This run uses the ASAP7 PDK with modified .lib files. The gates' delay, capacitance and power values were changed, so the results differ from those of the original ASAP7. The other PDK files (.lef, .gds, wire RC) are unchanged.

### src/rtl/imem_loader.sv
// imem_loader: receives a program as a valid/ready byte stream, packs every
// IWIDTH/8 bytes big-endian into one instruction word and writes the words to
// instruction memory at consecutive addresses starting at 0. While a load is in
// progress the core's fetch stage is held in reset through cpu_hold_o.
// Optional feature: define IMEM_LOADER_CHECKSUM_EN to consume one trailing XOR
// checksum byte after the last word and report a mismatch on err_o.

module imem_loader #(
   parameter int IWIDTH = 24,
   parameter int PWIDTH = 16
) (
   input  logic              clk_i,
   input  logic              rst_i,
   input  logic              start_i,
   input  logic [PWIDTH-1:0] len_i,
   input  logic              byte_valid_i,
   input  logic [7:0]        byte_data_i,
   output logic              byte_ready_o,
   output logic              we_o,
   output logic [PWIDTH-1:0] waddr_o,
   output logic [IWIDTH-1:0] wdata_o,
   output logic              busy_o,
   output logic              cpu_hold_o,
   output logic              done_o,
   output logic              err_o
);

   localparam int BPW = IWIDTH / 8;
   localparam int BCW = (BPW > 1) ? $clog2(BPW) : 1;

   typedef enum logic [2:0] {
      IDLE,
      RECV,
      WRITE,
`ifdef IMEM_LOADER_CHECKSUM_EN
      CHECK,
`endif
      DONE
   } state_t;

   state_t            state;
   state_t            state_next;
   logic [PWIDTH-1:0] len_q;
   logic [PWIDTH-1:0] word_cnt;
   logic [BCW-1:0]    byte_cnt;
   logic [IWIDTH-1:0] buffer;
   logic [IWIDTH-1:0] buffer_shifted;
   logic [IWIDTH+7:0] buffer_wide;
   logic [PWIDTH-1:0] waddr_q;
   logic [IWIDTH-1:0] wdata_q;
   logic              ready;
   logic              write_en;
   logic              done;
   logic              last_byte;
   logic              last_word;
   logic              xfer;
`ifdef IMEM_LOADER_CHECKSUM_EN
   logic [7:0]        acc;
   logic              err_q;
`endif

   // Appending the new byte at the bottom and dropping the top byte makes the
   // first byte of a word end up as its MSB; the wide concatenation keeps this
   // valid even for single-byte words.
   assign buffer_wide    = {buffer, byte_data_i};
   assign buffer_shifted = buffer_wide[IWIDTH-1:0];

   assign xfer      = byte_valid_i & ready;
   assign last_byte = (byte_cnt == BCW'(BPW - 1));
   assign last_word = (word_cnt == (len_q - PWIDTH'(1)));

   // State register; reset drops straight back to IDLE from any state.
   always_ff @(posedge clk_i or posedge rst_i) begin
      if (rst_i) begin
         state <= IDLE;
      end else begin
         state <= state_next;
      end
   end

   // Next-state logic and per-state strobes (ready, write enable, done).
   always_comb begin
      state_next = state;
      ready      = 1'b0;
      write_en   = 1'b0;
      done       = 1'b0;
      unique case (state)
         IDLE: begin
            if (start_i) begin
               state_next = (len_i != '0) ? RECV : DONE;
            end
         end
         RECV: begin
            ready = 1'b1;
            if (byte_valid_i && last_byte) begin
               state_next = WRITE;
            end
         end
         WRITE: begin
            write_en = 1'b1;
            if (last_word) begin
`ifdef IMEM_LOADER_CHECKSUM_EN
               state_next = CHECK;
`else
               state_next = DONE;
`endif
            end else begin
               state_next = RECV;
            end
         end
`ifdef IMEM_LOADER_CHECKSUM_EN
         CHECK: begin
            ready = 1'b1;
            if (byte_valid_i) begin
               state_next = DONE;
            end
         end
`endif
         DONE: begin
            done       = 1'b1;
            state_next = IDLE;
         end
         default: begin
            state_next = IDLE;
         end
      endcase
   end

   // Datapath: byte packing, word/byte counters and the registered write
   // address/data, which are captured on the last byte of a word so they are
   // valid throughout WRITE and hold their value afterwards.
   always_ff @(posedge clk_i or posedge rst_i) begin
      if (rst_i) begin
         len_q    <= '0;
         word_cnt <= '0;
         byte_cnt <= '0;
         buffer   <= '0;
         waddr_q  <= '0;
         wdata_q  <= '0;
      end else begin
         if (state == IDLE && start_i) begin
            len_q    <= len_i;
            word_cnt <= '0;
            byte_cnt <= '0;
            buffer   <= '0;
         end
         if (state == RECV && xfer) begin
            buffer <= buffer_shifted;
            if (last_byte) begin
               byte_cnt <= '0;
               waddr_q  <= word_cnt;
               wdata_q  <= buffer_shifted;
            end else begin
               byte_cnt <= byte_cnt + BCW'(1);
            end
         end
         if (state == WRITE && !last_word) begin
            word_cnt <= word_cnt + PWIDTH'(1);
         end
      end
   end

`ifdef IMEM_LOADER_CHECKSUM_EN
   // Running XOR of every data byte of the current load, and the sticky
   // mismatch flag that is only cleared by the next accepted start.
   always_ff @(posedge clk_i or posedge rst_i) begin
      if (rst_i) begin
         acc   <= '0;
         err_q <= 1'b0;
      end else begin
         if (state == IDLE && start_i) begin
            acc   <= '0;
            err_q <= 1'b0;
         end
         if (state == RECV && xfer) begin
            acc <= acc ^ byte_data_i;
         end
         if (state == CHECK && xfer) begin
            err_q <= (byte_data_i != acc);
         end
      end
   end

   assign err_o = err_q;
`else
   assign err_o = 1'b0;
`endif

   assign byte_ready_o = ready;
   assign we_o         = write_en;
   assign waddr_o      = waddr_q;
   assign wdata_o      = wdata_q;
   assign done_o       = done;
   assign busy_o       = (state != IDLE);
   assign cpu_hold_o   = (state != IDLE);

endmodule

### config.mk
export PLATFORM = asap7
export DESIGN_NAME = imem_loader
export DESIGN_NICKNAME = d
export VERILOG_FILES = /design/src/rtl/imem_loader.sv
export SDC_FILE = /design/constraint.sdc
export NUM_CORES = 1
export LEC_CHECK = 0
export ABC_AREA = 1
export BUFFER_PORTS_ARGS = -buffer_cell BUFx3_ASAP7_75t_R
export CAP_MARGIN = 5
export CELL_PAD_IN_SITES_DETAIL_PLACEMENT = 2
export CELL_PAD_IN_SITES_GLOBAL_PLACEMENT = 2
export CORE_MARGIN = 1
export CORE_UTILIZATION = 35
export CORNER = TC
export DETAILED_ROUTE_END_ITERATION = 10
export MAX_ROUTING_LAYER = M5
export PLACE_DENSITY_LB_ADDON = 0.08
export RECOVER_POWER = 25
export SYNTH_ARGS = -nofsm -noshare
export SYNTH_HDL_FRONTEND = slang
export SYNTH_SLANG_ARGS = --single-unit
export TC_NLDM_LIB_FILES = /design/modified/asap7sc7p5t_AO_RVT_TT_nldm_211120.lib /design/modified/asap7sc7p5t_INVBUF_RVT_TT_nldm_220122.lib /design/modified/asap7sc7p5t_OA_RVT_TT_nldm_211120.lib /design/modified/asap7sc7p5t_SIMPLE_RVT_TT_nldm_211120.lib /design/modified/asap7sc7p5t_SEQ_RVT_TT_nldm_220123.lib
### constraint.sdc
# times in ps, capacitances in fF
create_clock -name clk_i -period 430 [get_ports clk_i]
set_input_delay 43 -clock clk_i [delete_from_list [all_inputs] [get_ports clk_i]]
set_output_delay 43 -clock clk_i [all_outputs]
set_load 1 [all_outputs]
### asap7_excerpts/config.mk
# Some lines of asap7/config.mk
# A value set with ?= is a default, which the design's own settings replace.
export DONT_USE_CELLS          = *x1p*_ASAP7* *xp*_ASAP7*
export DONT_USE_CELLS          += SDF* ICG*
export IO_PLACER_H             ?= M4
export IO_PLACER_V             ?= M5
export MIN_ROUTING_LAYER       ?= M2
export MIN_CLK_ROUTING_LAYER   ?= M4
export MAX_ROUTING_LAYER       ?= M7
### asap7_excerpts/tech.lef
# Some lines of asap7/lef/asap7_tech_1x_201209.lef
LAYER M2
  TYPE ROUTING ;
  DIRECTION HORIZONTAL ;
  WIDTH 0.018 ;
  PITCH 0.045 0.036 ;
END M2
LAYER M3
  TYPE ROUTING ;
  DIRECTION VERTICAL ;
  PITCH 0.036 ;
  WIDTH 0.018 ;
END M3
LAYER M4
  TYPE ROUTING ;
  DIRECTION HORIZONTAL ;
  PITCH 0.048 ;
  WIDTH 0.024 ;
END M4
LAYER M5
  TYPE ROUTING ;
  DIRECTION VERTICAL ;
  PITCH 0.048 ;
  WIDTH 0.024 ;
END M5
LAYER M6
  TYPE ROUTING ;
  DIRECTION HORIZONTAL ;
  PITCH 0.064 ;
  WIDTH 0.032 ;
END M6
LAYER M7
  TYPE ROUTING ;
  DIRECTION VERTICAL ;
  PITCH 0.064 ;
  WIDTH 0.032 ;
  TYPE ROUTING ;
  DIRECTION VERTICAL ;
END M7
# Some lines of asap7/lef/asap7sc7p5t_28_R_1x_220121a.lef
SITE asap7sc7p5t
  CLASS CORE ;
  SIZE 0.054 BY 0.270 ;
END asap7sc7p5t
### asap7_excerpts/setRC.tcl
# Some lines of asap7/setRC.tcl
# Resistance in kohm and capacitance in fF, per um of wire. Final timing uses extracted values instead.
set_layer_rc -layer M2 -resistance 4.62311E-02 -capacitance 1.84542E-01
set_layer_rc -layer M3 -resistance 3.63251E-02 -capacitance 1.53955E-01
set_layer_rc -layer M4 -resistance 2.03083E-02 -capacitance 1.89434E-01
set_layer_rc -layer M5 -resistance 1.93005E-02 -capacitance 1.71593E-01
set_layer_rc -layer M6 -resistance 1.18619E-02 -capacitance 1.76146E-01
set_layer_rc -layer M7 -resistance 1.25311E-02 -capacitance 1.47030E-01
set_wire_rc -signal -resistance 3.23151E-02 -capacitance 1.73323E-01
set_wire_rc -clock -resistance 5.13971E-02 -capacitance 1.44549E-01
### asap7_excerpts/modified/cells.lib
/* Modified .lib (not the original ASAP7 values) */
/* An excerpt, not the whole library; the values are the modified ones that the flow read. Cells:
   for some kinds of gate, the type with the most total area after synthesis (run 1). Some cells of
   the worst setup path after synthesis (run 1) are included. Delay tables are given for some arcs
   of that path, cut to the rows and columns near its slews and loads. Further tables are examples,
   with their first few index points only. Units and nominal conditions, the same in each file, are
   given once. Everything else is left out. */
/* /design/modified/asap7sc7p5t_AO_RVT_TT_nldm_211120.lib (modified) */
library (asap7sc7p5t_AO_RVT_TT_nldm_211120) {
  delay_model : table_lookup;
  capacitive_load_unit (1,ff);
  leakage_power_unit : "1pW";
  time_unit : "1ps";
  voltage_unit : "1V";
  input_threshold_pct_fall : 50;
  input_threshold_pct_rise : 50;
  nom_voltage : 0.7;
  output_threshold_pct_fall : 50;
  output_threshold_pct_rise : 50;
  slew_lower_threshold_pct_fall : 10;
  slew_lower_threshold_pct_rise : 10;
  slew_upper_threshold_pct_fall : 90;
  slew_upper_threshold_pct_rise : 90;
  lu_table_template (delay_template_7x7_x1) {
    variable_1 : input_net_transition;
    variable_2 : total_output_net_capacitance;
  }
  cell (AO21x1_ASAP7_75t_R) {
    area : 0.08748;
    leakage_power () {
      value : 109.2;
    }
    pin (Y) {
      direction : output;
      function : "(A1 * A2) + (B)";
    }
    pin (A1) {
      direction : input;
      capacitance : 0.383657;
      rise_capacitance : 0.383657;
      fall_capacitance : 0.377761;
    }
    pin (A2) {
      direction : input;
      capacitance : 0.393314;
      rise_capacitance : 0.393314;
      fall_capacitance : 0.393031;
    }
    pin (B) {
      direction : input;
      capacitance : 0.393809;
      rise_capacitance : 0.389512;
      fall_capacitance : 0.393809;
    }
  }
  cell (AOI21x1_ASAP7_75t_R) {
    area : 0.11664;
    pin (Y) {
      direction : output;
      function : "(!A1 * !B) + (!A2 * !B)";
      timing () {
        related_pin : "A2";
        timing_sense : negative_unate;
        timing_type : combinational;
        cell_rise (delay_template_7x7_x1) {
          index_1 ("10, 20, 40, 80");
          index_2 ("1.44, 2.88");
          values ( \
            "23.3268, 32.3557", \
            "27.6432, 36.7357", \
            "34.3833, 44.8205", \
            "43.9792, 57.0687" \
          );
        }
      }
    }
    pin (A1) {
      direction : input;
      capacitance : 0.767639;
      rise_capacitance : 0.758193;
      fall_capacitance : 0.767639;
    }
    pin (A2) {
      direction : input;
      capacitance : 0.664669;
      rise_capacitance : 0.664669;
      fall_capacitance : 0.664101;
    }
    pin (B) {
      direction : input;
      capacitance : 0.782715;
      rise_capacitance : 0.782715;
      fall_capacitance : 0.781356;
    }
  }
}
/* /design/modified/asap7sc7p5t_INVBUF_RVT_TT_nldm_220122.lib (modified) */
library (asap7sc7p5t_INVBUF_RVT_TT_nldm_211120) {
  lu_table_template (delay_template_7x7_x1) {
    variable_1 : input_net_transition;
    variable_2 : total_output_net_capacitance;
  }
  power_lut_template (power_template_7x7_x1) {
    variable_1 : input_transition_time;
    variable_2 : total_output_net_capacitance;
  }
  cell (BUFx2_ASAP7_75t_R) {
    area : 0.0729;
    leakage_power () {
      value : 147.34;
    }
    pin (Y) {
      direction : output;
      function : "A";
      internal_power () {
        related_pin : "A";
        rise_power (power_template_7x7_x1) {
          index_1 ("5, 10, 20");
          index_2 ("1.44, 2.88");
          values ( \
            "0.236358, 0.247661", \
            "0.231401, 0.241766", \
            "0.221083, 0.227699" \
          );
        }
      }
    }
    pin (A) {
      direction : input;
      capacitance : 0.368653;
      rise_capacitance : 0.368653;
      fall_capacitance : 0.368619;
    }
  }
  cell (BUFx6f_ASAP7_75t_R) {
    area : 0.1458;
    pin (Y) {
      direction : output;
      function : "A";
      timing () {
        related_pin : "A";
        timing_sense : positive_unate;
        timing_type : combinational;
        cell_rise (delay_template_7x7_x1) {
          index_1 ("20, 40, 80, 160");
          index_2 ("5.76, 11.52");
          values ( \
            "21.4682, 25.5819", \
            "26.375, 30.5339", \
            "33.081, 37.3122", \
            "42.0027, 46.4494" \
          );
        }
      }
    }
    pin (A) {
      direction : input;
      capacitance : 0.82998;
      rise_capacitance : 0.829166;
      fall_capacitance : 0.82998;
    }
  }
  cell (INVx1_ASAP7_75t_R) {
    area : 0.04374;
    leakage_power () {
      value : 54.2283;
    }
    pin (Y) {
      direction : output;
      function : "!A";
      timing () {
        related_pin : "A";
        timing_sense : negative_unate;
        timing_type : combinational;
        cell_fall (delay_template_7x7_x1) {
          index_1 ("20, 40, 80, 160");
          index_2 ("0.72, 1.44");
          values ( \
            "16.2708, 21.5326", \
            "21.3631, 28.6944", \
            "27.9456, 38.1858", \
            "36.2548, 50.2946" \
          );
        }
      }
    }
    pin (A) {
      direction : input;
      capacitance : 0.51454;
      rise_capacitance : 0.51454;
      fall_capacitance : 0.514307;
    }
  }
}
/* /design/modified/asap7sc7p5t_OA_RVT_TT_nldm_211120.lib (modified) */
library (asap7sc7p5t_OA_RVT_TT_nldm_211120) {
  lu_table_template (delay_template_7x7_x1) {
    variable_1 : input_net_transition;
    variable_2 : total_output_net_capacitance;
  }
  cell (OA21x2_ASAP7_75t_R) {
    area : 0.10206;
    leakage_power () {
      value : 113.806;
    }
    pin (Y) {
      direction : output;
      function : "(A1 * B) + (A2 * B)";
    }
    pin (A1) {
      direction : input;
      capacitance : 0.560231;
      rise_capacitance : 0.552616;
      fall_capacitance : 0.560231;
    }
    pin (A2) {
      direction : input;
      capacitance : 0.59074;
      rise_capacitance : 0.589763;
      fall_capacitance : 0.59074;
    }
    pin (B) {
      direction : input;
      capacitance : 0.578381;
      rise_capacitance : 0.578381;
      fall_capacitance : 0.570762;
    }
  }
  cell (OAI21x1_ASAP7_75t_R) {
    area : 0.11664;
    pin (Y) {
      direction : output;
      function : "(!A1 * !A2) + (!B)";
      timing () {
        related_pin : "A2";
        timing_sense : negative_unate;
        timing_type : combinational;
        cell_rise (delay_template_7x7_x1) {
          index_1 ("5, 10");
          index_2 ("0.72, 1.44");
          values ( \
            "15.6016, 19.8841", \
            "17.6533, 21.9477" \
          );
        }
      }
    }
    pin (A1) {
      direction : input;
      capacitance : 1.12352;
      rise_capacitance : 1.12352;
      fall_capacitance : 1.10802;
    }
    pin (A2) {
      direction : input;
      capacitance : 0.962022;
      rise_capacitance : 0.962022;
      fall_capacitance : 0.961946;
    }
    pin (B) {
      direction : input;
      capacitance : 1.2632;
      rise_capacitance : 1.26104;
      fall_capacitance : 1.2632;
    }
  }
}
/* /design/modified/asap7sc7p5t_SIMPLE_RVT_TT_nldm_211120.lib (modified) */
library (asap7sc7p5t_SIMPLE_RVT_TT_nldm_211120) {
  lu_table_template (delay_template_7x7_x1) {
    variable_1 : input_net_transition;
    variable_2 : total_output_net_capacitance;
  }
  power_lut_template (power_template_7x7_x1) {
    variable_1 : input_transition_time;
    variable_2 : total_output_net_capacitance;
  }
  cell (AND2x2_ASAP7_75t_R) {
    area : 0.08748;
    leakage_power () {
      value : 181.241;
    }
    pin (Y) {
      direction : output;
      function : "(A * B)";
      timing () {
        related_pin : "B";
        timing_sense : positive_unate;
        timing_type : combinational;
        cell_rise (delay_template_7x7_x1) {
          index_1 ("5, 10, 20");
          index_2 ("1.44, 2.88, 5.76");
          values ( \
            "21.1323, 25.0697, 31.9289", \
            "22.9358, 26.8657, 33.7005", \
            "26.2582, 30.1591, 37.0142" \
          );
        }
      }
    }
    pin (A) {
      direction : input;
      capacitance : 0.381828;
      rise_capacitance : 0.381828;
      fall_capacitance : 0.371381;
    }
    pin (B) {
      direction : input;
      capacitance : 0.415794;
      rise_capacitance : 0.41556;
      fall_capacitance : 0.415794;
    }
  }
  cell (NAND2x1_ASAP7_75t_R) {
    area : 0.08748;
    leakage_power () {
      value : 106.746;
    }
    pin (Y) {
      direction : output;
      function : "(!A) + (!B)";
      timing () {
        related_pin : "A";
        timing_sense : negative_unate;
        timing_type : combinational;
        cell_rise (delay_template_7x7_x1) {
          index_1 ("5, 10, 20");
          index_2 ("0.72, 1.44, 2.88");
          values ( \
            "18.1599, 23.3473, 33.4649", \
            "21.1619, 26.5195, 36.6033", \
            "27.5637, 32.8204, 43.0292" \
          );
        }
      }
    }
    pin (A) {
      direction : input;
      capacitance : 1.00999;
      rise_capacitance : 1.00999;
      fall_capacitance : 0.97305;
    }
    pin (B) {
      direction : input;
      capacitance : 1.01014;
      rise_capacitance : 1.00862;
      fall_capacitance : 1.01014;
    }
  }
  cell (NOR2x1_ASAP7_75t_R) {
    area : 0.08748;
    leakage_power () {
      value : 64.8296;
    }
    pin (Y) {
      direction : output;
      function : "(!A * !B)";
      timing () {
        related_pin : "A";
        timing_sense : negative_unate;
        timing_type : combinational;
        cell_rise (delay_template_7x7_x1) {
          index_1 ("10, 20, 40");
          index_2 ("0.72, 1.44, 2.88");
          values ( \
            "12.138, 15.3206, 21.5736", \
            "14.8248, 18.3663, 24.6529", \
            "18.4076, 22.6736, 30.086" \
          );
        }
      }
      internal_power () {
        related_pin : "B";
        rise_power (power_template_7x7_x1) {
          index_1 ("5, 10");
          index_2 ("0.72, 1.44, 2.88");
          values ( \
            "0.28282, 0.288363, 0.292346", \
            "0.273854, 0.282383, 0.284749" \
          );
        }
      }
    }
    pin (A) {
      direction : input;
      capacitance : 0.86117;
      rise_capacitance : 0.828819;
      fall_capacitance : 0.86117;
    }
    pin (B) {
      direction : input;
      capacitance : 0.874775;
      rise_capacitance : 0.874775;
      fall_capacitance : 0.872651;
    }
  }
  cell (OR3x1_ASAP7_75t_R) {
    area : 0.08748;
    leakage_power () {
      value : 97.7986;
    }
    pin (Y) {
      direction : output;
      function : "(A) + (B) + (C)";
      timing () {
        related_pin : "A";
        timing_sense : positive_unate;
        timing_type : combinational;
        cell_rise (delay_template_7x7_x1) {
          index_1 ("5, 10, 20");
          index_2 ("0.72, 1.44, 2.88");
          values ( \
            "21.9528, 27.0022, 36.5982", \
            "24.7177, 29.7576, 39.3687", \
            "29.4614, 34.5135, 44.1352" \
          );
        }
      }
    }
    pin (A) {
      direction : input;
      capacitance : 0.532358;
      rise_capacitance : 0.532358;
      fall_capacitance : 0.530471;
    }
    pin (B) {
      direction : input;
      capacitance : 0.497756;
      rise_capacitance : 0.487569;
      fall_capacitance : 0.497756;
    }
    pin (C) {
      direction : input;
      capacitance : 0.498013;
      rise_capacitance : 0.486876;
      fall_capacitance : 0.498013;
    }
  }
  cell (TIEHIx1_ASAP7_75t_R) {
    area : 0.04374;
    leakage_power () {
      value : 1.11358;
    }
    pin (H) {
      direction : output;
      function : "1";
    }
  }
  cell (XOR2x2_ASAP7_75t_R) {
    area : 0.16038;
    leakage_power () {
      value : 241.688;
    }
    pin (Y) {
      direction : output;
      function : "(A * !B) + (!A * B)";
      timing () {
        related_pin : "A";
        timing_sense : positive_unate;
        timing_type : combinational;
        when : "!B";
        cell_rise (delay_template_7x7_x1) {
          index_1 ("5, 10");
          index_2 ("1.44, 2.88, 5.76");
          values ( \
            "25.981, 30.3872, 37.9388", \
            "27.3415, 31.7448, 39.2963" \
          );
        }
      }
    }
    pin (A) {
      direction : input;
      capacitance : 0.79192;
      rise_capacitance : 0.721666;
      fall_capacitance : 0.79192;
    }
    pin (B) {
      direction : input;
      capacitance : 0.835947;
      rise_capacitance : 0.835947;
      fall_capacitance : 0.82933;
    }
  }
}
/* /design/modified/asap7sc7p5t_SEQ_RVT_TT_nldm_220123.lib (modified) */
library (asap7sc7p5t_SEQ_RVT_TT_nldm_220123) {
  lu_table_template (delay_template_7x7) {
    variable_1 : input_net_transition;
    variable_2 : total_output_net_capacitance;
  }
  power_lut_template (passive_power_template_7x1) {
    variable_1 : input_transition_time;
  }
  cell (DFFASRHQNx1_ASAP7_75t_R) {
    area : 0.37908;
    leakage_power () {
      value : 190.446;
    }
    pin (QN) {
      direction : output;
      function : "IQN";
      timing () {
        related_pin : "CLK";
        timing_sense : non_unate;
        timing_type : rising_edge;
        cell_fall (delay_template_7x7) {
          index_1 ("5, 10, 20");
          index_2 ("1.44, 2.88, 5.76");
          values ( \
            "96.5008, 111.579, 133.871", \
            "99.3641, 114.449, 136.742", \
            "104.94, 120.028, 142.325" \
          );
        }
      }
    }
    pin (CLK) {
      direction : input;
      capacitance : 0.393464;
      rise_capacitance : 0.393464;
      fall_capacitance : 0.391932;
      internal_power () {
        when : "(!D * !RESETN * !SETN * !QN)";
        rise_power (passive_power_template_7x1) {
          index_1 ("5, 10");
          values ( \
            "0.256333, 0.253544" \
          );
        }
      }
    }
    pin (D) {
      direction : input;
      capacitance : 0.477427;
      rise_capacitance : 0.477427;
      fall_capacitance : 0.474942;
    }
    pin (RESETN) {
      direction : input;
      capacitance : 0.628821;
      rise_capacitance : 0.628821;
      fall_capacitance : 0.626725;
    }
    pin (SETN) {
      direction : input;
      capacitance : 0.917532;
      rise_capacitance : 0.915654;
      fall_capacitance : 0.917532;
    }
    ff (IQN,IQNN) {
      clear : "!SETN";
      clocked_on : "CLK";
      next_state : "!D";
      preset : "!RESETN";
    }
  }
}
# results with the modified .lib
* Yosys cells after proc, flatten, opt, wreduce, memory -nomap -nowiden
Index checks and enable logic that the tools add are counted.
** Word-level totals
- Bits in writable memories :: 0
- Input bits :: 28
- Memory bits (read-only) :: 0
- Bits in latches :: 0
- Output and inout port bits :: 46
- Memories :: 0
- Flip-flop bits (word level) :: 93
** Cells by class
- Equal/unequal tests :: 7
- Muxes and demuxes :: 15
- $mul :: 0
- Reduce and logical (&&, ||, !) cells :: 12
- Bitwise logic cells :: 1
- $lt $le $gt $ge :: 0
- Divide/modulo/power cells :: 0
- Shift-type cells :: 0
- $add $sub $neg :: 3
** Operators by type and width (number)
- $mux W16 :: 4
- $add A16 B1 Y16 const B :: 1
- $eq A16 B16 Y1 :: 1
- $reduce_bool A16 Y1 :: 1
- $sub A16 B1 Y16 const B :: 1
- $mux W2 :: 5
- $pmux W3 S3 :: 1
- $eq A3 B2 Y1 const B :: 2
- $mux W3 :: 2
- $logic_and A1 B1 Y1 :: 4
- $ne A2 B2 Y1 const B :: 2
- $reduce_and A2 Y1 :: 2
- $reduce_bool A2 Y1 :: 2
- $eq A3 B1 Y1 const B :: 1
- $logic_not A3 Y1 :: 1
- $mux W1 :: 3
- $reduce_bool A3 Y1 :: 1
- $add A2 B1 Y2 const B :: 1
- $eq A2 B2 Y1 const B :: 1
- $and A1 B1 Y1 :: 1
- $logic_not A1 Y1 :: 1

* Longest topological paths before layout
Gate-level depths: netlist (run 1).
- Depth in word-level cells :: 5
- Gate-level depth with buffers :: 13

* Least setup slack after synthesis (run 1)
Ideal clock, no wire load.
- Path kind :: register to register
- Start point :: register len_q[0]
- End point :: register word_cnt[3]
- Data required time :: 396.3 ps
- Slack :: -7.8 ps
- Arrival time :: 404.1 ps
- Clock period less this slack :: 437.8 ps
- Cell stages (with the launch flop) :: 14
- Cell sequence :: DFFASRHQNx1 > AND2x4 > AND2x4 > OAI21x1 > INVx1 > NOR2x1 > NOR3x1 > INVx2 > NOR3x1 > AOI21x1 > BUFx6f > AND2x2 > NOR2x1 > INVx2
** On the way
- Cells in the longest elaborated chain, start to end :: 5
- Elaborated cells on any way between the ends :: 6
** Ends and longest elaborated chain
- start, declared :: RTL line 43 : logic [PWIDTH-1:0] len_q;
- start signal, assigned :: RTL line 142 : len_q <= len_i;
- $sub A16 B1 Y16 * :: RTL line 70 : assign last_word = (word_cnt == (len_q - PWIDTH'(1)));
- $eq A16 B16 Y1 * :: RTL line 70
- $logic_not A1 Y1 * :: RTL line 157 : if (state == WRITE && !last_word) begin
- $logic_and A1 B1 Y1 * :: RTL line 157
- $mux W16 or $reduce_bool A2 Y1 (tied branches)
- end signal, assigned :: RTL line 158 : word_cnt <= word_cnt + PWIDTH'(1);
- end, declared :: RTL line 44 : logic [PWIDTH-1:0] word_cnt;
Mark *: on every way between the ends. The rest lies on a longest branch, timed or not.
A chain may end at the register's enable or synchronous reset.

* Final worst setup path (run 1)
- Start point :: register word_cnt[9]
- End point :: register word_cnt[3]
** On the way
- Cells in the longest elaborated chain, start to end :: 4
- Elaborated cells on any way between the ends :: 5
** Ends and longest elaborated chain (RTL line)
- $eq A16 B16 Y1 * :: 70
- $logic_not A1 Y1 * :: 157
- $logic_and A1 B1 Y1 * :: 157
- $mux W16 or $reduce_bool A2 Y1 (tied branches)
Marked as above.

* The excerpt's cells in the synthesized netlist (run 1)
** Cells by type
- DFFASRHQNx1 :: number 92, area 34.875 µm²
- NOR2x1 :: number 109, area 9.535 µm²
- BUFx2 :: number 79, area 5.759 µm²
- AO21x1 :: number 58, area 5.074 µm²
- INVx1 :: number 111, area 4.855 µm²
- XOR2x2 :: number 30, area 4.811 µm²
- AND2x2 :: number 33, area 2.887 µm²
- AOI21x1 :: number 8, area 0.933 µm²
- OA21x2 :: number 3, area 0.306 µm²
- NAND2x1 :: number 2, area 0.175 µm²
- BUFx6f :: number 1, area 0.146 µm²
- OAI21x1 :: number 1, area 0.117 µm²
- OR3x1 :: number 1, area 0.087 µm²
- TIEHIx1 :: number 1, area 0.044 µm²
- other types (13) :: number 94, area 10.789 µm²
- all cells :: number 623, area 80.394 µm²

* Worst setup path after synthesis (run 1), arc by arc
Ideal clock, no wire load.
** Start of the path
- Path kind :: register to register
- Launch clock arrival :: 0.0 ps
** Arcs
- DFFASRHQNx1 :: arc CLK -> QN, transitions rise -> fall, input slew 0.0 ps, load 3.05 fF, cell delay 110.0 ps, arrival at the output 110.0 ps
- AND2x4 :: arc A -> Y, transitions fall -> fall, input slew 65.1 ps, load 2.83 fF, cell delay 40.7 ps, arrival at the output 150.7 ps
- AND2x4 :: arc A -> Y, transitions fall -> fall, input slew 12.7 ps, load 2.22 fF, cell delay 23.3 ps, arrival at the output 174.0 ps
- OAI21x1 :: arc A2 -> Y, transitions fall -> rise, input slew 9.5 ps, load 1.39 fF, cell delay 21.4 ps, arrival at the output 195.4 ps
- INVx1 :: arc A -> Y, transitions rise -> fall, input slew 48.0 ps, load 0.86 fF, cell delay 24.2 ps, arrival at the output 219.7 ps
- NOR2x1 :: arc A -> Y, transitions fall -> rise, input slew 26.8 ps, load 1.01 fF, cell delay 17.6 ps, arrival at the output 237.3 ps
- NOR3x1 :: arc C -> Y, transitions rise -> fall, input slew 19.2 ps, load 0.99 fF, cell delay 19.3 ps, arrival at the output 256.6 ps
- INVx2 :: arc A -> Y, transitions fall -> rise, input slew 20.4 ps, load 1.13 fF, cell delay 16.7 ps, arrival at the output 273.2 ps
- NOR3x1 :: arc A -> Y, transitions rise -> fall, input slew 17.6 ps, load 1.13 fF, cell delay 15.5 ps, arrival at the output 288.7 ps
- AOI21x1 :: arc A2 -> Y, transitions fall -> rise, input slew 20.4 ps, load 2.72 fF, cell delay 35.9 ps, arrival at the output 324.6 ps
- BUFx6f :: arc A -> Y, transitions rise -> rise, input slew 51.2 ps, load 9.17 fF, cell delay 30.7 ps, arrival at the output 355.3 ps
- AND2x2 :: arc B -> Y, transitions rise -> rise, input slew 18.3 ps, load 0.83 fF, cell delay 24.0 ps, arrival at the output 379.3 ps
- NOR2x1 :: arc A -> Y, transitions rise -> fall, input slew 10.2 ps, load 0.99 fF, cell delay 12.6 ps, arrival at the output 391.9 ps
- INVx2 :: arc A -> Y, transitions fall -> rise, input slew 15.6 ps, load 0.48 fF, cell delay 12.2 ps, arrival at the output 404.1 ps
** At the end point
- Arrival time :: 404.1 ps
- Data required time :: 396.3 ps
- Slack :: -7.8 ps

# results with the modified .lib
==> impl_metrics.tcl, run 1 <==
set metrics [dict create \
    timing.critical_path.slowest_cell_delay_ps 105 \
    vdd_drop_max_uv 2687 \
    final.min_clock_period_ps 461.3 \
    share_of_final_layout_standard_cells_stronger_than_drive_strength_1_pct 34.78 \
    place_area_um2 95.46 \
    hpwl_um 1190 \
    switching_power_mw 0.4411 \
    sequence_of_cells_on_the_critical_path "BUFx6f > XOR2x2 > AOI21x1 > INVx1 > AND2x2 > NOR2x1 > NOR3x1 > INVx2 > NOR3x1 > AOI21x1 > BUFx6f > BUFx6f > NOR3x1 > NOR2x2 > INVx2" \
    num_antenna_cells 0 \
    quantity_of_i_o_buffers_inserted_on_ports 72 \
    hold_slack_ps 11.43 \
    startpoint_type "flip-flop" \
    flow.area_growth_from_synthesis_pct 27.95 \
    fillCellCount 1465 \
    globalRouteOverflowTotal 0 \
    power_mw 1.473 \
    dpl_worst_slack_ps -23.76 \
    route.detailed.wl_per_inst_um 1.810 \
    synth_area_leaders "DFFASRHQNx1 43%, NOR2x1 12%, BUFx2 7.2%" \
    post_synth_inst_count 623 \
    fin_crit_sh_pct 107.3 \
    placementRows 55 \
    achievable-frequency_ghz 2.168 \
    syn-mean-instance-area_um2 0.1290 \
    clock_skew_ps 4.773 \
    reg2reg_from "word_cnt[9]" \
    top_level_ports 74 \
    ys_seq_area_share_pct 43.38 \
    worst_path_max_delay_cell "DFFASRHQNx1" \
    post-route-util_pct 45.81 \
    cp_delay_by_family_top "buffers and inverters" \
    holdCritPathClass "primary input to flip-flop" \
    clock-sinks 92 \
    timing.critical_path.required_ps 466 \
    grt_max_degree 53 \
    cp_max_fo 6 \
    sw_frac_of_total_pct 29.95 \
    final_area_um2 102.9 \
    internal_power_mw 1.032 \
    synth_seq_cells 92 \
    post_drt_via_cell_ratio 5.693 \
    fp.dieW_um 17.16 \
    failed_checks "slew limit, setup timing" \
    drt-total-wl_um 1662 \
    global_route.usage.total_pct 8.870 \
    combinationalPowerShare_pct 59.3 \
    netlist_area_um2 80.39 \
    finalMaxSlewViolations 50 \
    hold_fails_final_rpt 0 \
    grt_pass1_wl_um 2640 \
    drt-pass1-iter-count 3 \
    power.static_leakage_nw 79.27 \
    die_h_um 17.16 \
    setup.reg_to_reg.worst_slack_ps -31 \
    crit_arrival_ps 497 \
    critical_path_endpoint_category "flip-flop" \
    worst-path-stages 15 \
    synth_top_cell_area_share_pct 43.38 \
    first_global_vias 5311 \
    slew_headroom_pct -92.47 \
    htree_levels 3 \
    tritoncts "built" \
    drc 0 \
    vias 5226 \
    die_area_um2 294.3 \
    largest_buffer_count_on_any_clock_path 2 \
    root_buffer "BUFx4" \
    yosys_warnings 1 \
    maxCapViolations 0 \
    antenna_violating_nets_left 0 \
    timing.critical_path.buf_inv 6 \
    initial_utilization_pct 35.81 \
    clk_latency_ps 63 \
    setup_slack_after_layout_ps -31.29 \
    synthDominantAreaCellType "DFFASRHQNx1" \
    hold_start "byte_data_i[4]" \
    criticalPathCategory "flip-flop to flip-flop" \
    clock_share_of_power_pct 12.4 \
    rr_worst_depth 15 \
    core_outline_area_um2 224.5 \
    reg2reg_to "word_cnt[3]" \
    path_clk_slew_ps 29 \
    gpl.final_weighted_congestion 0.6014 \
    pwr-share-seq_pct 28.3 \
    detail_route.iter0.violations 91 \
    status "complete, but fails checks" \
    worst_hold_path_cells 4 \
    ys_types 27 \
    endpoint_of_the_worst_hold_timing_path "buffer[4]" \
    setup_viol_count_final 16 \
    rsz0062_at_grt "true" \
    cts_inserted_buffers 9 \
    tightestPinTransition_ps 615.9 \
    power-per-cell-area_nw_per_um2 14320 \
    final_nets 831 \
]
## cell usage after synthesis, drive strengths merged
cell,n
AND3,25
INV,129
NOR3,22
AOI22,16
TIEHI,1
XNOR2,1
BUF,84
AND5,2
NAND2,3
AOI21,8
OA21,3
TIELO,1
OR3,1
NOR2,109
AO21,58
XOR2,30
OAI21,1
DFFASRHQN,92
AND2,37
## per-stage QoR
| stage | cells | setup TNS (ps) |
|---|---|---|
| 3_3_place_gp | 864 | -55.24 |
| 2_1_floorplan | 714 | -27.00 |
| 3_5_place_dp | 864 | -316.4 |
| 6_report | 918 | -415.3 |
| 5_1_grt | 918 | -1871 |
| 4_1_cts | 906 | -366.4 |
## per-layer routing
| metal | routed length, um | up-vias | global-route usage [%] |
|---|---|---|---|
| M7 | 0 | - | - |
| M6 | 0 | 0 | - |
| M5 | 48 | 0 | 1.872 |
| M4 | 58 | 50 | 1.849 |
| M3 | 808 | 123 | 13.22 |
| M2 | 747 | 2975 | 16.43 |
| M1 | - | 2078 | - |
## power groups by stage
stage	Combinational [mW]	Sequential, mW	Clock [mW]
floorplan	0.642	0.425	0
global placement	0.820	0.424	0
detailed placement	0.830	0.427	0
CTS	0.839	0.420	0.187
global route	0.918	0.424	0.194
finish	0.874	0.416	0.183
## repair_timing
action,in CTS,in global routing
setup buffers,0,9
cloned,0,3
pin swaps,0,7
resized for setup,1,27
endpoints found under the hold margin,80,0
endpoints found under the setup margin,16,16
hold buffers,26,0
## worst min-delay path, stage by stage
cell	delay, ps
BUFx2	14
BUFx3	16
AOI22x1	15
INVx1	14
## final cells by class
class                           count  area, um^2  share of cell area (%)
Clock buffer                       11       1.385                   1.347
Tie cell                           93       4.068                   3.955
Sequential cell                    92       34.88                   33.91
Tap cell                          110       3.208                   3.118
Clock inverter                      5       1.152                   1.120
Timing Repair Buffer              162       17.44                   16.95
Multi-Input combinational cell    316       34.82                   33.85
Inverter                          129       5.919                   5.755
## registers in the layout, indices dropped and copies added (netlist names)
register,flops
byte_cnt,2
wdata_o,24
len_q,16
buffer,16
waddr_o,16
state,2
word_cnt,16
## cell usage in the layout (no fill, tap or decap), drive strengths merged
cell	synthesis	final
BUF	84	173
INV	129	131
NOR2	109	109
DFFASRHQN	92	92
TIEHI	1	92
AO21	58	58
AND2	37	37
XOR2	30	30
AND3	25	25
NOR3	22	22
AOI22	16	16
AOI21	8	8
OA21	3	3
NAND2	3	3
CKINVDC	0	3
AND5	2	2
XNOR2	1	1
OAI21	1	1
OR3	1	1
TIELO	1	1
## worst max path at each step
| stage | start | slack [ps] | to |
|---|---|---|---|
| after floorplan | len_q[1] | -3 | word_cnt[3] |
| after global placement | len_q[9] | -5 | word_cnt[3] |
| after detailed placement | len_q[10] | -24 | word_cnt[7] |
| after CTS | len_q[9] | -27 | word_cnt[10] |
| after global routing | len_q[9] | -45 | word_cnt[3] |
| final | word_cnt[9] | -31 | word_cnt[3] |
## cells by family (layout without fill, tap and decap cells)
kind of cell	Yosys count	after routing	synth area share (%)
buffers and inverters	213	307	15.18
AND/OR/NAND/NOR	199	199	24.23
flip-flops	92	92	43.38
AO/OA/AOI/OAI	86	86	10.90
XOR/XNOR	31	31	6.202
other	2	93	0.1088
No activity file was read; power rests on OpenSTA's default activity.
==> inputs of run 2 (changes only) <==
- CORE_UTILIZATION: 35 -> 39
- clock period: 430 -> 445 ps (I/O delays scaled with it)
# results with the modified .lib
==> impl_metrics.tcl, run 2 (synthesized netlist as in run 1, its figures left out) <==
set metrics [dict create \
    die_h_um 16.36 \
    reg2reg_to "word_cnt[4]" \
    clock-sinks 92 \
    fp.dieW_um 16.36 \
    power_mw 1.375 \
    htree_levels 3 \
    route.detailed.wl_per_inst_um 1.785 \
    timing.critical_path.from "word_cnt[9]" \
    post-route-util_pct 49.55 \
    final_cell_count_no_fill 895 \
    power-per-cell-area_nw_per_um2 13810 \
    hold_fails_final_rpt 0 \
    finalMaxSlewViolations 45 \
    vias 5101 \
    holdCritPathClass "primary input to flip-flop" \
    slew_headroom_pct -70.78 \
    largest_buffer_count_on_any_clock_path 2 \
    drt-total-wl_um 1598 \
    reg2reg_from "word_cnt[9]" \
    global_route.usage.total_pct 9.407 \
    worst_hold_path_cells 2 \
    final_area_um2 99.55 \
    initial_utilization_pct 40.01 \
    gpl.final_weighted_congestion 0.5967 \
    multi_input_combinational_cell_area_um2 34.06 \
    final.min_clock_period_ps 447.5 \
    crit_arrival_ps 482 \
    cp_max_fo 16 \
    timing.critical_path.required_ps 479 \
    setup.reg_to_reg.worst_slack_ps -3 \
    flow.area_growth_from_synthesis_pct 23.83 \
    first_global_vias 5155 \
    quantity_of_i_o_buffers_inserted_on_ports 72 \
    clk_latency_ps 61 \
    startpoint_type "flip-flop" \
    hpwl_um 1173 \
    detail_route.iter0.violations 97 \
    num_antenna_cells 0 \
    seq_area_um2 34.88 \
    drt-pass1-iter-count 3 \
    largest_register_ff_count 24 \
    post_drt_via_cell_ratio 5.699 \
    core_outline_area_um2 200.9 \
    top_level_ports 74 \
    mostFrequentLayoutCell "INVx1" \
    vdd_drop_max_uv 3342 \
    place_area_um2 92.42 \
    hold_slack_ps 4.516 \
    rr_worst_depth 15 \
    setup_tns_ps -15.84 \
    path_clk_slew_ps 25 \
    fin_crit_sh_pct 100.6 \
    maxCapViolations 0 \
    cts_inserted_buffers 9 \
    setup_viol_count_final 8 \
    antenna_violating_nets_left 0 \
    fillCellCount 1371 \
    drc 0 \
    endpoint_of_the_worst_hold_timing_path "len_q[2]" \
    hold_start "len_i[2]" \
    setup_slack_after_layout_ps -2.548 \
    dpl_worst_slack_ps -16.50 \
    failed_checks "slew limit, setup timing" \
    power.static_leakage_nw 73.84 \
    grt_pass1_wl_um 2482 \
    die_area_um2 267.6 \
    root_buffer "BUFx4" \
    layout_common_cells "110 x INVx1, 105 x NOR2x1, 92 x DFFASRHQNx1, 92 x TIEHIx1, 71 x BUFx3" \
    status "complete, but fails checks" \
    tritoncts "built" \
    grt_max_degree 50 \
    clock_skew_ps 4.738 \
    globalRouteOverflowTotal 0 \
    final_nets 815 \
    placementRows 52 \
    critical_path_endpoint_category "flip-flop" \
    achievable-frequency_ghz 2.234 \
    rsz0062_at_grt "true" \
    place_inst 840 \
    share_of_final_layout_standard_cells_stronger_than_drive_strength_1_pct 32.49 \
    tightestPinTransition_ps 546.5 \
    criticalPathCategory "flip-flop to flip-flop" \
]
==> run 2: cell types whose count changed in the layout (fill, tap and decap cells not counted), moves of 2 or more <==
cell / delta
AND2x2: +5
BUFx6f: -12
NOR2x2: -7
BUFx12f: +2
BUFx2: -2
NOR2x1: +7
AND2x4: -5
==> run 2: per-layer routing <==
layer | routed length [um] | vias to the layer above | global-route usage, %
M4 | 61 | 51 | 1.594
M6 | 0 | 0 | -
M5 | 44 | 0 | 2.344
M1 | - | 2045 | -
M7 | 0 | - | -
M3 | 785 | 132 | 14.23
M2 | 706 | 2873 | 17.23
==> run 2: worst max-delay path, cell delays in order (launching register included) <==
cell         delay (ps)
DFFASRHQNx1         105
BUFx6f               27
XOR2x2               40
AOI21x1              16
INVx1                28
AND2x2               30
NOR2x2               13
NOR3x1               16
INVx2                15
NOR3x1               17
AOI21x1              24
BUFx6f               30
BUFx6f               20
NOR3x1               12
NOR2x1               15
INVx2                13
==> run 2: worst max-delay path by stage <==
stage | end | cells after the start
2_1_floorplan | word_cnt[3] | 13
3_3_place_gp | word_cnt[8] | 12
3_5_place_dp | word_cnt[7] | 12
4_1_cts | word_cnt[1] | 14
5_1_grt | word_cnt[5] | 15
6_report | word_cnt[4] | 15
==> run 2: what timing repair did <==
item,in CTS,in global routing
endpoints found under the hold margin,54,15
pin swaps,1,1
gates cloned,0,1
setup buffers,8,8
hold buffers,9,14
gates resized for setup,1,18
setup endpoints to repair,15,16
==> run 2: power breakdown <==
part           internal [mW]  switching, mW  leakage (nW)
logic                  0.527          0.278          61.4
clock network         0.0919         0.0770          2.51
registers              0.347         0.0553          9.94
total                  0.965          0.410          73.8
==> run 2: final cells by class <==
class	instances	share of cell area, %
clock buffer	12	1.494
sequential	92	35.03
multi-input combinational	316	34.21
tie	93	4.086
inverter	129	5.961
timing repair buffer	146	15.63
clock inverter	3	0.5419
tap	104	3.046
==> inputs of run 3 (changes only) <==
- MAX_ROUTING_LAYER: M5 -> default
# results with the modified .lib
==> impl_metrics.tcl, run 3 (synthesized netlist as in run 1, its figures left out) <==
set metrics [dict create \
    dpl_worst_slack_ps -12.13 \
    globalRouteOverflowTotal 0 \
    global_route.usage.total_pct 7.204 \
    antenna_violating_nets_left 0 \
    slew_headroom_pct -71.25 \
    vdd_drop_max_uv 2781 \
    critical_path_endpoint_category "flip-flop" \
    wl_m2_um 680 \
    clock-sinks 92 \
    drt-pass1-iter-count 2 \
    finalMaxSlewViolations 45 \
    top_level_ports 74 \
    grt_pass1_wl_um 2488 \
    cts_inserted_buffers 9 \
    dr_wl_m3_um 748 \
    largest_buffer_count_on_any_clock_path 2 \
    seq_area_um2 34.88 \
    tightestPinTransition_ps 548.0 \
    placementRows 52 \
    setup.reg_to_reg.worst_slack_ps 3 \
    die_area_um2 267.6 \
    setup_slack_after_layout_ps 3.246 \
    flow.area_growth_from_synthesis_pct 20.78 \
    setup_tns_ps 0 \
    clock_skew_ps 4.615 \
    quantity_of_i_o_buffers_inserted_on_ports 72 \
    m4RoutedLength_um 76 \
    core_outline_area_um2 200.9 \
    drc 0 \
    initial_utilization_pct 40.01 \
    timing.critical_path.slowest_cell_delay_ps 116 \
    cp_max_fo 16 \
    root_buffer "BUFx4" \
    hpwl_um 1167 \
    highest_layer "M5" \
    cpMostUsedCell "NOR2x1" \
    vias 4983 \
    die_h_um 16.36 \
    detail_route.iter0.violations 75 \
    status "complete, but fails checks" \
    place_area_um2 92.42 \
    power.static_leakage_nw 68.28 \
    final_area_um2 97.10 \
    drt-total-wl_um 1540 \
    path_clk_slew_ps 24 \
    tritoncts "built" \
    crit_arrival_ps 476 \
    hold_fails_final_rpt 0 \
    num_antenna_cells 0 \
    mostFrequentLayoutCell "INVx1" \
    worst_path_max_delay_cell "DFFASRHQNx1" \
    fp.dieW_um 16.36 \
    first_global_vias 5177 \
    post_drt_via_cell_ratio 5.637 \
    place_inst 840 \
    holdCritPathClass "primary input to flip-flop" \
    failed_checks "slew limit" \
    startpoint_type "flip-flop" \
    gpl.final_weighted_congestion 0.5392 \
    share_of_final_layout_standard_cells_stronger_than_drive_strength_1_pct 30.90 \
    power-per-cell-area_nw_per_um2 13780 \
    fin_crit_sh_pct 99.27 \
    htree_levels 3 \
    largest_register_ff_count 24 \
    final_cell_count_no_fill 884 \
    fillCellCount 1383 \
    route.detailed.wl_per_inst_um 1.742 \
    timing.critical_path.required_ps 479 \
    grt_max_degree 50 \
    multi_input_combinational_cell_area_um2 33.46 \
    setup_viol_count_final 0 \
    final_nets 804 \
    sequence_of_cells_on_the_critical_path "AND2x2 > AND2x4 > NAND2x2 > NOR3x1 > INVx1 > NOR2x1 > NOR2x1 > NOR3x1 > AOI21x1 > BUFx6f > AND2x2 > NOR2x1 > INVx2" \
    layout_common_cells "111 x INVx1, 108 x NOR2x1, 92 x DFFASRHQNx1, 92 x TIEHIx1, 71 x BUFx3" \
    rsz0062_at_grt "true" \
    clk_latency_ps 61 \
    criticalPathCategory "flip-flop to flip-flop" \
    power_mw 1.338 \
    final.min_clock_period_ps 441.8 \
    maxCapViolations 0 \
    achievable-frequency_ghz 2.264 \
]
## run 3: cell types whose count changed in the layout (fill, tap and decap cells not counted), sizes merged
cell	previous run	this run
BUF	158	147
## run 3: layer usage
| layer | track usage [%] | up-vias |
|---|---|---|
| M7 | 0 | - |
| M6 | 0 | 0 |
| M5 | 1.930 | 0 |
| M4 | 2.096 | 41 |
| M3 | 13.96 | 138 |
| M2 | 17.37 | 2779 |
| M1 | - | 2025 |
## run 3: what timing repair did
| item | in CTS | in global routing |
|---|---|---|
| setup endpoints to repair | 15 | 16 |
| endpoints found under the hold margin | 54 | 16 |
| gates resized for setup | 0 | 4 |
| hold buffers | 9 | 14 |
| pin swaps | 1 | 4 |
| setup buffers | 6 | 0 |
## run 3: path summary, 6_finish.rpt
check / start / endpoint / depth (start not counted)
min: len_i[1] / len_q[1] / 2
max reg2reg: len_q[8] / word_cnt[3] / 13
min reg2reg: buffer[10] / buffer[10] / 3
max: len_q[8] / word_cnt[3] / 13
min in group asynchronous: rst_i / buffer[15] / 4
max in group asynchronous: rst_i / word_cnt[15] / 5
## run 3: per-stage QoR
step / utilization, % / hold WS (ps)
after floorplan: - / 53.88
after global routing: 48.33 / -0.05795
after CTS: 47.77 / 0.06553
after global placement: 46.00 / 54.47
after detailed placement: 46.00 / 55.62
final: 48.33 / 3.652
## run 3: worst max-delay path: cells and delay by family, from the launching register on
kind | cells | cell delay [ps]
compound gates | 1 | 29
flops | 1 | 116
simple gates | 9 | 202
buf+inv | 3 | 66
## run 3: final cells by class
class	count	area share (%)
clock buffer	12	1.532
clock inverter	3	0.5556
inverter	129	6.096
multi-input combinational	316	34.46
sequential	92	35.92
tap	104	3.123
tie	93	4.189
timing repair buffer	135	14.13
## run 3: power breakdown
part / total [mW] / switching (mW) / internal, mW
clock network: 0.168 / 0.0764 / 0.0918
registers: 0.404 / 0.0573 / 0.347
logic: 0.766 / 0.268 / 0.498
